<file path="src/rtl/tennis_score_keeper.sv">
// tennis_score_keeper: button front end (synchroniser, debouncer, rising-edge
// detector) feeding a two-state game FSM that keeps one game to 3 points.
// The scores freeze once a player reaches 3, so the display never sees 3-3.
module tennis_score_keeper #(
  parameter int DEBOUNCE_CYCLES = 1000000
) (
  input  logic       clk,
  input  logic       rst,
  input  logic       btn0,
  input  logic       btn1,
  input  logic       btn_new,
  output logic [1:0] p0,
  output logic [1:0] p1,
  output logic       game_over,
  output logic       winner
);

  localparam int CNT_W = $clog2(DEBOUNCE_CYCLES + 1);
  // The level flips on the edge where the counter would reach DEBOUNCE_CYCLES,
  // so the compare value is one below it.
  localparam logic [CNT_W-1:0] CNT_LAST = CNT_W'(DEBOUNCE_CYCLES - 1);

  typedef enum logic {
    PLAY = 1'b0,
    OVER = 1'b1
  } state_t;

  // Bit 0: player 0 point, bit 1: player 1 point, bit 2: new game
  logic [2:0] btn_raw;
  logic [2:0] pulse;
  logic       pt0;
  logic       pt1;
  logic       newg;

  assign btn_raw = {btn_new, btn1, btn0};

  genvar gi;
  generate
    for (gi = 0; gi < 3; gi++) begin : g_btn
      logic             sync1_reg;
      logic             sync2_reg;
      logic             level_reg;
      logic             level_d_reg;
      logic [CNT_W-1:0] cnt_reg;

      // Two-flop synchroniser for the raw asynchronous button
      always_ff @(posedge clk or negedge rst) begin
        if (!rst) begin
          sync1_reg <= 1'b0;
          sync2_reg <= 1'b0;
        end else begin
          sync1_reg <= btn_raw[gi];
          sync2_reg <= sync1_reg;
        end
      end

      // Debouncer: level follows the synchronised input only after it has
      // disagreed with the level for DEBOUNCE_CYCLES consecutive samples
      always_ff @(posedge clk or negedge rst) begin
        if (!rst) begin
          level_reg <= 1'b0;
          cnt_reg   <= '0;
        end else if (sync2_reg == level_reg) begin
          cnt_reg <= '0;
        end else if (cnt_reg == CNT_LAST) begin
          level_reg <= sync2_reg;
          cnt_reg   <= '0;
        end else begin
          cnt_reg <= cnt_reg + 1'b1;
        end
      end

      // Delayed copy of the debounced level for rising-edge detection
      always_ff @(posedge clk or negedge rst) begin
        if (!rst) begin
          level_d_reg <= 1'b0;
        end else begin
          level_d_reg <= level_reg;
        end
      end

      assign pulse[gi] = level_reg & ~level_d_reg;
    end
  endgenerate

  assign pt0  = pulse[0];
  assign pt1  = pulse[1];
  assign newg = pulse[2];

  state_t     state_reg;
  state_t     state_next;
  logic [1:0] p0_reg;
  logic [1:0] p0_next;
  logic [1:0] p1_reg;
  logic [1:0] p1_next;
  logic       winner_reg;
  logic       winner_next;

  // Game state and score registers
  always_ff @(posedge clk or negedge rst) begin
    if (!rst) begin
      state_reg  <= PLAY;
      p0_reg     <= 2'd0;
      p1_reg     <= 2'd0;
      winner_reg <= 1'b0;
    end else begin
      state_reg  <= state_next;
      p0_reg     <= p0_next;
      p1_reg     <= p1_next;
      winner_reg <= winner_next;
    end
  end

  // Next-state logic: new game beats everything; a tie of points scores nothing
  always_comb begin
    state_next  = state_reg;
    p0_next     = p0_reg;
    p1_next     = p1_reg;
    winner_next = winner_reg;
    if (newg) begin
      state_next  = PLAY;
      p0_next     = 2'd0;
      p1_next     = 2'd0;
      winner_next = 1'b0;
    end else if (state_reg == PLAY) begin
      if (pt0 && !pt1 && p0_reg != 2'd3) begin
        p0_next = p0_reg + 2'd1;
        if (p0_reg == 2'd2) begin
          state_next  = OVER;
          winner_next = 1'b0;
        end
      end else if (pt1 && !pt0 && p1_reg != 2'd3) begin
        p1_next = p1_reg + 2'd1;
        if (p1_reg == 2'd2) begin
          state_next  = OVER;
          winner_next = 1'b1;
        end
      end
    end
  end

  assign p0        = p0_reg;
  assign p1        = p1_reg;
  assign game_over = (state_reg == OVER);
  assign winner    = winner_reg;

endmodule

</file>
<file path="config.mk">
export PLATFORM = ihp-sg13g2
export DESIGN_NAME = tennis_score_keeper
export DESIGN_NICKNAME = d
export VERILOG_FILES = /design/src/rtl/tennis_score_keeper.sv
export SDC_FILE = /design/constraint.sdc
export NUM_CORES = 1
export LEC_CHECK = 0
export BUFFER_PORTS_ARGS = -buffer_cell sg13g2_buf_2
export CAP_MARGIN = 20
export CORE_ASPECT_RATIO = 1.1
export CORE_MARGIN = 18
export CORE_UTILIZATION = 35
export DETAILED_ROUTE_END_ITERATION = 10
export PLACE_DENSITY = 0.6
export RECOVER_POWER = 50
export SLEW_MARGIN = 20
export SYNTH_ARGS = -nofsm -noshare
export SYNTH_HDL_FRONTEND = slang
export SYNTH_SLANG_ARGS = --single-unit
</file>
<file path="constraint.sdc">
create_clock -name clk -period 1.3 [get_ports clk]
set_input_delay 0.39 -clock clk [delete_from_list [all_inputs] [get_ports clk]]
set_output_delay 0.39 -clock clk [all_outputs]
set_load 0.02 [all_outputs]
</file>
==> impl_metrics.csv, run 1 <==
group,metric,value,unit
detailed_routing,viasPerCell,6.00,
logic_synthesis,yosysMostFrequentCell,"dfrbpq_1",
outcome,outcome,"finished with violations",
detailed_routing,vias,2357,
worst_setup_path,critical_path_required,1.47,ns
job,cap_violations,0,
worst_setup_path,endpoint_kind,"flop",
logic_synthesis,ys_seq_elements,78,
worst_setup_path,r2r_slack,0.06,ns
logic_synthesis,ys.flop_type,"dfrbpq_1",
cells_and_area,drive_gt1_frac,0.0814,
die,die_h,178,um
timing,final-hold-violation-count,0,
worst_setup_path,r2r_cells,6,
detailed_routing,firstDrtPassIters,4,
timing,worst_slack,0.0580,ns
timing,fmax,805,MHz
global_routing,antenna_found_initial,0,
detailed_routing,drc,0,
die,dieWidth,165,um
clock_network,cts_buffers,17,
logic_synthesis,synth-xor-area-share,0.136,
logic_synthesis,syn_inst,334,
timing,fin_skew,0.00483,ns
logic_synthesis,synth_cell_type_count,25,
clock_network,cts_sinks,78,
logic_synthesis,synth_compound_area_frac,0.0119,
cells_and_area,fin_cells,393,
global_routing,grt_first_pass_wirelength,14.3,mm
timing,fin_tns_setup,0,ns
cells_and_area,n_antenna_cell,0,
power_and_ir_drop,peakVddDrop,7.19,mV
detailed_routing,routedWlPerCell,21.6,um
global_routing,grt_overflow,0,
global_routing,groute.layer.metal2.usage,0.107,
clock_network,cts_max_level,4,
die,core-area,18000,um2
place,dp_cells,369,
place,dp_hpwl,6.07,mm
place,pre_cts_ws,0.0707,ns
cells_and_area,final_nets,398,
global_routing,grt.busiest_layer,"Metal2",
cells_and_area,syn_to_final_growth,16.8,%
power_and_ir_drop,p_leak,697,nW
clock_network,clockBufferDepth,2,
global_routing,grt_use_total,0.0428,
logic_synthesis,ys_warn_count,1,
timing,fin_crit,1.24,ns
die,die-area,29400,um2
logic_synthesis,synthMuxAreaShare,0.0113,
die,fp-row-count,37,
timing,slew-limit-headroom,0.878,
logic_synthesis,seq_area_frac_synth,0.596,
timing,drv_fanout,1,
timing,tightest_slew,0.306,ns
logic_synthesis,synthesis.area,6410,um2
global_routing,use_metal4,0,
logic_synthesis,yosys.area.top_type_share,0.596,
global_routing,grt_pass1_vias,2486,
logic_synthesis,yosys-top-cells-count,"dfrbpq_1 (78), nor2_1 (70), xor2_1 (33), xnor2_1 (27), nand3_1 (22)",
cells_and_area,largest_reg_flops,60,
timing,hold_ws,0.189,ns
worst_setup_path,cp-start-kind,"flop",
logic_synthesis,syn_avg_cell_area,19.2,um2
detailed_routing,wirelength,8.49,mm
global_routing,grtUsagemetal3,0.0680,
worst_setup_path,path_class,"flop to flop",
power_and_ir_drop,p_per_area,797,nW/um2
min_path,hold_depth,1,
outcome,violations,"fanout limit",
detailed_routing,ant_nets,0,
timing,setup_viol,0,
logic_synthesis,synth_area_leader_cell,"dfrbpq_1",
timing,drv_slew,0,
logic_synthesis,syn-num-nets,339,
place,port_buffers,10,
global_routing,grt_max_degree,17,
die,initial_core_util,0.356,
logic_synthesis,synth_area_leaders,"dfrbpq_1 (60%), nor2_1 (7.9%), xor2_1 (7.5%), xnor2_1 (6.1%), nand3_1 (3.1%)",
timing,timing.final.crit_share,0.955,
place,routabilityCongestion,0.452,
clock_network,cts_tree,"done",
die,taps,0,
clock_network,worstSkewPairLatency,0.29,ns
logic_synthesis,yosys.area_share.simple,0.231,
die,ioPinCount,11,
detailed_routing,first_iter_violations,96,
worst_setup_path,path_max_fanout,4,
clock_network,cts_root_buf,"buf_8",
min_path,hp-class,"input pin to flop",
logic_synthesis,synth_comb_area_leader,"simple AND/OR/NAND/NOR gates",
worst_setup_path,arrival,1.41,ns
clock_network,path_clk_slew,0.03,ns
cells_and_area,utilization,0.416,
[critical path: stages, from the launching register on]
cell and delay (ns):
dfrbpq_1 0.22, nand4_1 0.24, nor4_2 0.25, buf_1 0.14
nand3_1 0.10, xor2_1 0.12, nor2_1 0.05
[kinds of logic (layout without fill, tap and decap cells)]
logic type	count (synthesis)	in the layout
and+or+nand+nor	168	168
DFF	78	78
xor gates and xnor gates	60	60
buffers and inverters	16	75
AOI/OAI and AO/OA	8	8
muxes	4	4
[stage by stage]
step / power (mW) / area [um2]
3_5_place_dp: 3.42 / 6740
4_1_cts: 6.02 / 7500
2_1_floorplan: 3.35 / 6410
3_3_place_gp: 3.42 / 6740
6_report: 5.96 / 7490
5_1_grt: 6.11 / 7490
[cell usage in the layout (no fill, tap or decap), drive strengths merged]
cell type  netlist  final
a21o             1      1
a21oi            5      5
and2             6      6
and3             4      4
and4             2      2
buf              3     60
dfrbpq          78     78
inv             13     15
mux2             4      4
nand2           16     16
nand2b           6      6
nand3           22     22
nand3b           1      1
nand4           16     16
nor2            71     71
nor2b            6      6
nor3             6      6
nor4            11     11
o21ai            2      2
or3              1      1
xnor2           27     27
xor2            33     33
[area by class of cell]
type                            instances  area (um2)
Fill cell                            1078       10500
Sequential cell                        78        3820
Multi-Input combinational cell        240        2510
Clock buffer                           17         749
Timing Repair Buffer                   43         330
Inverter                               13        70.8
Clock inverter                          2        10.9
[metal layers]
metal | vias to the layer above | wire length [um]
Metal2 | 1032 | 4820
Metal4 | 0 | 99
Metal1 | 1304 | -
Metal3 | 21 | 3570
Metal5 | - | 0
[where the power goes]
| part | internal [mW] | total [mW] | switching (mW) |
|---|---|---|---|
| sequential | 3.28 | 3.29 | 0.0159 |
| combinational | 0.0260 | 0.0849 | 0.0588 |
| clock | 1.84 | 2.59 | 0.745 |
[worst paths after layout]
kind,from,endpoint
setup / recovery,g_btn[1].cnt_reg[6],g_btn[1].cnt_reg[17]
hold / removal,btn1,g_btn[1].sync1_reg
setup reg to reg,g_btn[1].cnt_reg[6],g_btn[1].cnt_reg[17]
hold reg to reg,g_btn[2].sync1_reg,g_btn[2].sync2_reg
max in group asynchronous,rst,g_btn[0].cnt_reg[8]
min in group asynchronous,rst,winner
[timing repair]
| action | 4_1_cts | 5_1_grt |
|---|---|---|
| setup buffers | 0 | 5 |
| hold buffers | 0 | 0 |
| setup endpoints to repair | 0 | 13 |
| resized for setup | 0 | 2 |
| endpoints found under the hold margin | 0 | 0 |
Power figures use the tool's default switching activity.
==> run 2: changes to the inputs <==
--- a/config.mk
+++ b/config.mk
@@ -7,7 +7,6 @@
 export LEC_CHECK = 0
 export BUFFER_PORTS_ARGS = -buffer_cell sg13g2_buf_2
 export CAP_MARGIN = 20
-export CORE_ASPECT_RATIO = 1.1
 export CORE_MARGIN = 18
 export CORE_UTILIZATION = 35
 export DETAILED_ROUTE_END_ITERATION = 10
==> run 2 against run 1 <==
- the run still ends with fanout limit unresolved
- cell count is 1.3% higher
- utilization is 1.4 points lower
- first-iteration DRC count is 10% lower
- critical endpoint is now g_btn[1].cnt_reg[9]
- clock skew is 0.0012 ns lower
- combinational power is 6.9% higher
- maximum frequency is 5.6% higher
- sequential share of layout area is 2.2 points higher
- cell area is 4.1% lower
- clock power is 42% lower
- total power is 18% lower
- setup slack better by 0.065 ns
==> impl_metrics.csv, run 2 (synthesis gave the netlist of run 1 again) <==
group,metric,value,unit
worst_setup_path,worstPathCellList,"nand4_1 > buf_1 > nor3_1 > nand4_1 > nand2b_2 > nor2_1",
global_routing,grt_first_pass_wirelength,14.3,mm
worst_setup_path,critPathLaunch,"g_btn[1].cnt_reg[2]",
timing,drv_slew,0,
job,cap_violations,0,
cells_and_area,final_common_cell,"dfrbpq_1",
timing,fin_tns_setup,0,ns
timing,drv_fanout,1,
clock_network,cts_root_buf,"buf_4",
timing,fin_skew,0.00366,ns
place,routabilityCongestion,0.460,
cells_and_area,largest_reg_flops,60,
power_and_ir_drop,pwr-share-clk,0.309,
power_and_ir_drop,peakVddDrop,10.2,mV
detailed_routing,viasPerCell,5.88,
die,dieWidth,171,um
global_routing,grt_overflow,0,
die,die_h,171,um
worst_setup_path,crit_path_frequent_cell,"nand4_1",
timing,slew-limit-headroom,0.888,
worst_setup_path,cp-start-kind,"flop",
clock_network,cts_sinks,78,
die,core-area,17800,um2
clock_network,clockBufferDepth,2,
global_routing,grt_pass1_vias,2534,
min_path,hp-class,"input pin to flop",
clock_network,path_clk_slew,0.03,ns
detailed_routing,wirelength,8.31,mm
cells_and_area,drive_gt1_frac,0.0905,
timing,tightest_slew,0.282,ns
power_and_ir_drop,p_sw_frac,0.134,
worst_setup_path,r2r_cells,6,
worst_setup_path,endpoint_kind,"flop",
power_and_ir_drop,p_leak,696,nW
die,ioPinCount,11,
clock_network,hold_buffers,0,
clock_network,cts_max_level,4,
outcome,outcome,"finished with violations",
min_path,holdCritStartpoint,"btn_new",
detailed_routing,routedWlPerCell,20.9,um
worst_setup_path,max_stage_delay,0.20,ns
power_and_ir_drop,p_int,4.23,mW
die,fp-row-count,35,
global_routing,grt_max_degree,17,
detailed_routing,firstDrtPassIters,4,
worst_setup_path,critical_path_required,1.51,ns
place,port_buffers,10,
cells_and_area,final_cell_mix,"dfrbpq_1 (78), nor2_1 (70), buf_1 (35)",
detailed_routing,drc,0,
cells_and_area,syn_to_final_growth,12.0,%
clock_network,worstSkewPairLatency,0.33,ns
clock_network,cts_tree,"done",
worst_setup_path,path_class,"flop to flop",
power_and_ir_drop,comb_power_share,0.019,
timing,timing.final.crit_share,0.905,
cells_and_area,final_nets,403,
worst_setup_path,path_max_fanout,7,
power_and_ir_drop,p_seq_frac,0.672,
timing,rsz0062_at_grt,"no",
global_routing,grt_use_total,0.0427,
worst_setup_path,crit_slowest_cell,"dfrbpq_1",
timing,final-hold-violation-count,0,
power_and_ir_drop,switching_power,0.657,mW
detailed_routing,first_iter_violations,86,
global_routing,antenna_found_initial,0,
timing,setup_viol,0,
place,dp_cells,375,
min_path,hold_depth,1,
cells_and_area,fin_cells,398,
cells_and_area,n_antenna_cell,0,
die,initial_core_util,0.359,
die,die-area,29400,um2
worst_setup_path,arrival,1.39,ns
outcome,violations,"fanout limit",
die,taps,0,
detailed_routing,ant_nets,0,
power_and_ir_drop,p_per_area,681,nW/um2
place,dp_hpwl,6.07,mm
worst_setup_path,reg2reg_from,"g_btn[1].cnt_reg[2]",
timing,fmax,850,MHz
detailed_routing,vias,2339,
clock_network,cts_buffers,17,
timing,fin_crit,1.18,ns
-- run 2: power by group through the flow --
stage               Combinational [mW]  Sequential (mW)  Clock [mW]
floorplan                       0.0341             3.32           0
detailed placement               0.100             3.32           0
CTS                              0.101             3.29        1.55
global placement                0.0996             3.32           0
finish                          0.0908             3.29        1.51
global route                     0.104             3.28        1.65
-- run 2: critical path, delay by kind of cell (launching register included) --
kind / cells / cell delay [ns]
simple gates: 5 / 0.70
flops: 1 / 0.20
buf+inv: 1 / 0.16
-- run 2: stage by stage --
step                instance area (um2)  power [mW]  hold WS [ns]  worst slack (ns)  utilization
floorplan                          6410        3.35         0.184            0.0922            -
global placement                   6770        3.42         0.186            0.0617        0.380
detailed placement                 6770        3.42         0.186            0.0337        0.380
CTS                                7180        4.94         0.135            0.0223        0.402
global route                       7180        5.04         0.113            0.0114        0.403
finish                             7180        4.89         0.148             0.123        0.403
-- run 2: cell type report --
class                   instances  area [um2]
flip-flops and latches         78        3820
clock buffers                  17         392
fillers                      1108       10700
inverters                      13        70.8
clock inverters                 2        10.9
multi-input cells             240        2520
repair buffers                 48         372
-- run 2: layer usage --
layer	GRT usage	vias up	wire length (um)
Metal5	0	-	3
Metal4	0	2	39
Metal1	-	1305	-
Metal3	0.0691	12	3660
Metal2	0.106	1020	4610
-- run 2: worst paths after layout --
kind	endpoint	slack, ns
worst max-delay path	g_btn[1].cnt_reg[9]	0.12
worst min-delay path	g_btn[2].sync1_reg	0.15
worst max register to register	g_btn[1].cnt_reg[9]	0.12
worst min register to register	g_btn[2].sync2_reg	0.19
max in group asynchronous	g_btn[2].cnt_reg[12]	0.37
min in group asynchronous	g_btn[1].cnt_reg[15]	0.37
-- run 2: timing repair --
| item | CTS | global route |
|---|---|---|
| resized for setup | 0 | 4 |
| setup buffers | 0 | 4 |
| setup endpoints to repair | 0 | 8 |
| endpoints found under the hold margin | 0 | 0 |
==> run 3: changes to the inputs <==
--- a/config.mk
+++ b/config.mk
@@ -10,7 +10,7 @@
 export CORE_MARGIN = 18
 export CORE_UTILIZATION = 35
 export DETAILED_ROUTE_END_ITERATION = 10
-export PLACE_DENSITY = 0.6
+export PLACE_DENSITY = 0.62
 export RECOVER_POWER = 50
 export SLEW_MARGIN = 20
 export SYNTH_ARGS = -nofsm -noshare
==> constraint.sdc (replaced) <==
create_clock -name clk -period 1 [get_ports clk]
set_input_delay 0.3 -clock clk [delete_from_list [all_inputs] [get_ports clk]]
set_output_delay 0.3 -clock clk [all_outputs]
set_load 0.02 [all_outputs]
==> run 3 against run 2 <==
- cell area rose by 15%
- cell count rose by 24%
- the flow finishes with violations (fanout limit, setup timing)
- critical path type unchanged
- critical endpoint is now g_btn[2].cnt_reg[18]
- hold slack got worse by 0.090 ns
- sequential share of layout area fell by 6.3 points
- combinational power rose by 65%
- critical path depth fell by 1
- count of clock-buffer cells in the layout rose by 13
- utilization rose by 5.9 points
- maximum frequency rose by 3.3%
- clock power rose by 46%
==> impl_metrics.csv, run 3 (synthesis gave the netlist of run 1 again) <==
group,metric,value,unit
outcome,outcome,"finished with violations",
outcome,violations,"fanout limit, setup timing",
detailed_routing,firstDrtPassIters,4,
cells_and_area,syn_to_final_growth,28.4,%
detailed_routing,wirelength,9.96,mm
clock_network,path_clk_slew,0.03,ns
cells_and_area,final.fill_count,1041,
die,dieWidth,171,um
worst_setup_path,cp-start-kind,"flop",
cells_and_area,seqCellArea,3860,um2
timing,setup_viol,39,
global_routing,grt_max_degree,17,
global_routing,grt_overflow,0,
power_and_ir_drop,p_per_area,804,nW/um2
detailed_routing,first_iter_violations,106,
min_path,hp-class,"input pin to flop",
die,ioPinCount,11,
global_routing,antenna_found_initial,0,
worst_setup_path,reg2reg_from,"g_btn[2].cnt_reg[12]",
min_path,holdCritStartpoint,"btn0",
timing,drv_slew,0,
die,die_h,171,um
worst_setup_path,r2r_cells,5,
clock_network,cts_root_buf,"buf_4",
min_path,hold_depth,1,
timing,rsz0062_at_grt,"yes",
global_routing,grt_use_total,0.0489,
worst_setup_path,path_class,"flop to flop",
timing,fmax,878,MHz
global_routing,grt_pass1_vias,2903,
timing,worst_slack,-0.139,ns
power_and_ir_drop,peakVddDrop,8.80,mV
worst_setup_path,r2r-end,"g_btn[2].cnt_reg[18]",
detailed_routing,ant_nets,0,
power_and_ir_drop,p_leak,647,nW
die,fp-row-count,35,
clock_network,clockBufferDepth,2,
die,taps,0,
place,routabilityCongestion,0.451,
detailed_routing,wl_metal2,5.69,mm
timing,fin_skew,0.00409,ns
timing,fin_crit,1.14,ns
timing,final-hold-violation-count,0,
clock_network,cts_tree,"done",
cells_and_area,largest_reg_flops,60,
clock_network,cts_buffers,17,
clock_network,cts_sinks,78,
min_path,hold_end,"g_btn[0].sync1_reg",
worst_setup_path,r2r_slack,-0.14,ns
cells_and_area,drive_gt1_frac,0.230,
detailed_routing,vias,2737,
detailed_routing,drc,0,
place,dp_hpwl,6.80,mm
cells_and_area,final_common_cell,"buf_1",
worst_setup_path,critical_path_required,1.21,ns
global_routing,grt_first_pass_wirelength,16.9,mm
die,core-area,17800,um2
detailed_routing,routedWlPerCell,20.2,um
cells_and_area,utilization,0.461,
cells_and_area,final_cell_mix,"buf_1 (105), nor2_1 (59), dfrbpq_1 (58)",
die,die-area,29400,um2
cells_and_area,n_antenna_cell,0,
cells_and_area,postLayoutCellArea,8230,um2
place,dpl_cell_area,7340,um2
worst_setup_path,path_max_fanout,4,
timing,timing.final.crit_share,1.14,
job,cap_violations,0,
cells_and_area,multiInputGateArea,2680,um2
worst_setup_path,endpoint_kind,"flop",
die,initial_core_util,0.359,
place,port_buffers,10,
timing,tightest_slew,0.230,ns
timing,slew-limit-headroom,0.908,
cells_and_area,final_nets,484,
worst_setup_path,arrival,1.35,ns
timing,drv_fanout,1,
detailed_routing,wl_metal4,196,um
detailed_routing,viasPerCell,5.56,
clock_network,cts_max_level,4,
detailed_routing,dr_wl_metal3,4.08,mm
clock_network,worstSkewPairLatency,0.33,ns
run 3: cell types whose count changed in the layout (fill, tap and decap cells not counted), moves of 11 or more:
cell	previous run	this run
buf_2	13	26
nand2_1	16	5
dfrbpq_2	0	20
nand2_2	0	11
nor2_1	70	59
dfrbpq_1	78	58
nor2_2	1	12
buf_1	35	105
run 3: worst max-delay path, stage by stage, from the launching register on:
cell and delay, ns:
dfrbpq_1 0.20, nand4_1 0.22, nor4_2 0.23, nand4_1 0.18, xor2_1 0.13, nor2_1 0.05
run 3: timing repair:
item | CTS | global route
pin swaps | 26 | 26
resized for setup | 26 | 36
endpoints found under the setup margin | 45 | 53
setup buffers | 15 | 10
hold buffers | 0 | 0
run 3: cell type report:
cell class / count / area share
multi-input combinational: 240 / 0.326
clock inverter: 2 / 0.00132
inverter: 13 / 0.00859
sequential: 78 / 0.468
timing repair buffer: 129 / 0.137
clock buffer: 30 / 0.0591
run 3: metal layers:
layer	vias up	track usage	part of all wire
Metal1	1486	-	-
Metal2	1221	0.127	0.57
Metal3	30	0.0736	0.41
Metal4	0	0.000623	0.020
Metal5	-	0	0
run 3: how the worst max path moves through the flow:
stage / start / endpoint / slack, ns
floorplan: g_btn[1].cnt_reg[0] / g_btn[1].cnt_reg[18] / -0.15
global route: g_btn[2].cnt_reg[3] / g_btn[2].cnt_reg[19] / -0.25
detailed placement: g_btn[2].cnt_reg[3] / g_btn[2].cnt_reg[18] / -0.14
finish: g_btn[2].cnt_reg[12] / g_btn[2].cnt_reg[18] / -0.14
global placement: g_btn[2].cnt_reg[3] / g_btn[2].cnt_reg[18] / -0.1
CTS: g_btn[2].cnt_reg[3] / g_btn[2].cnt_reg[18] / -0.12
run 3: stage by stage:
step	std cells	hold WS (ns)	power (mW)	setup TNS, ns	worst slack, ns
floorplan	334	0.184	4.37	-2.19	-0.151
global placement	439	0.186	4.47	-1.88	-0.0968
detailed placement	439	0.187	4.47	-2.82	-0.137
CTS	485	0.0454	6.68	-2.04	-0.121
global route	492	0.0281	6.82	-6.56	-0.251
finish	492	0.0584	6.62	-2.59	-0.139
run 3: power breakdown:
part	internal (mW)	switching, mW
Clock	1.36	0.841
Sequential	4.26	0.0137
Combinational	0.0543	0.0961
Total	5.67	0.951
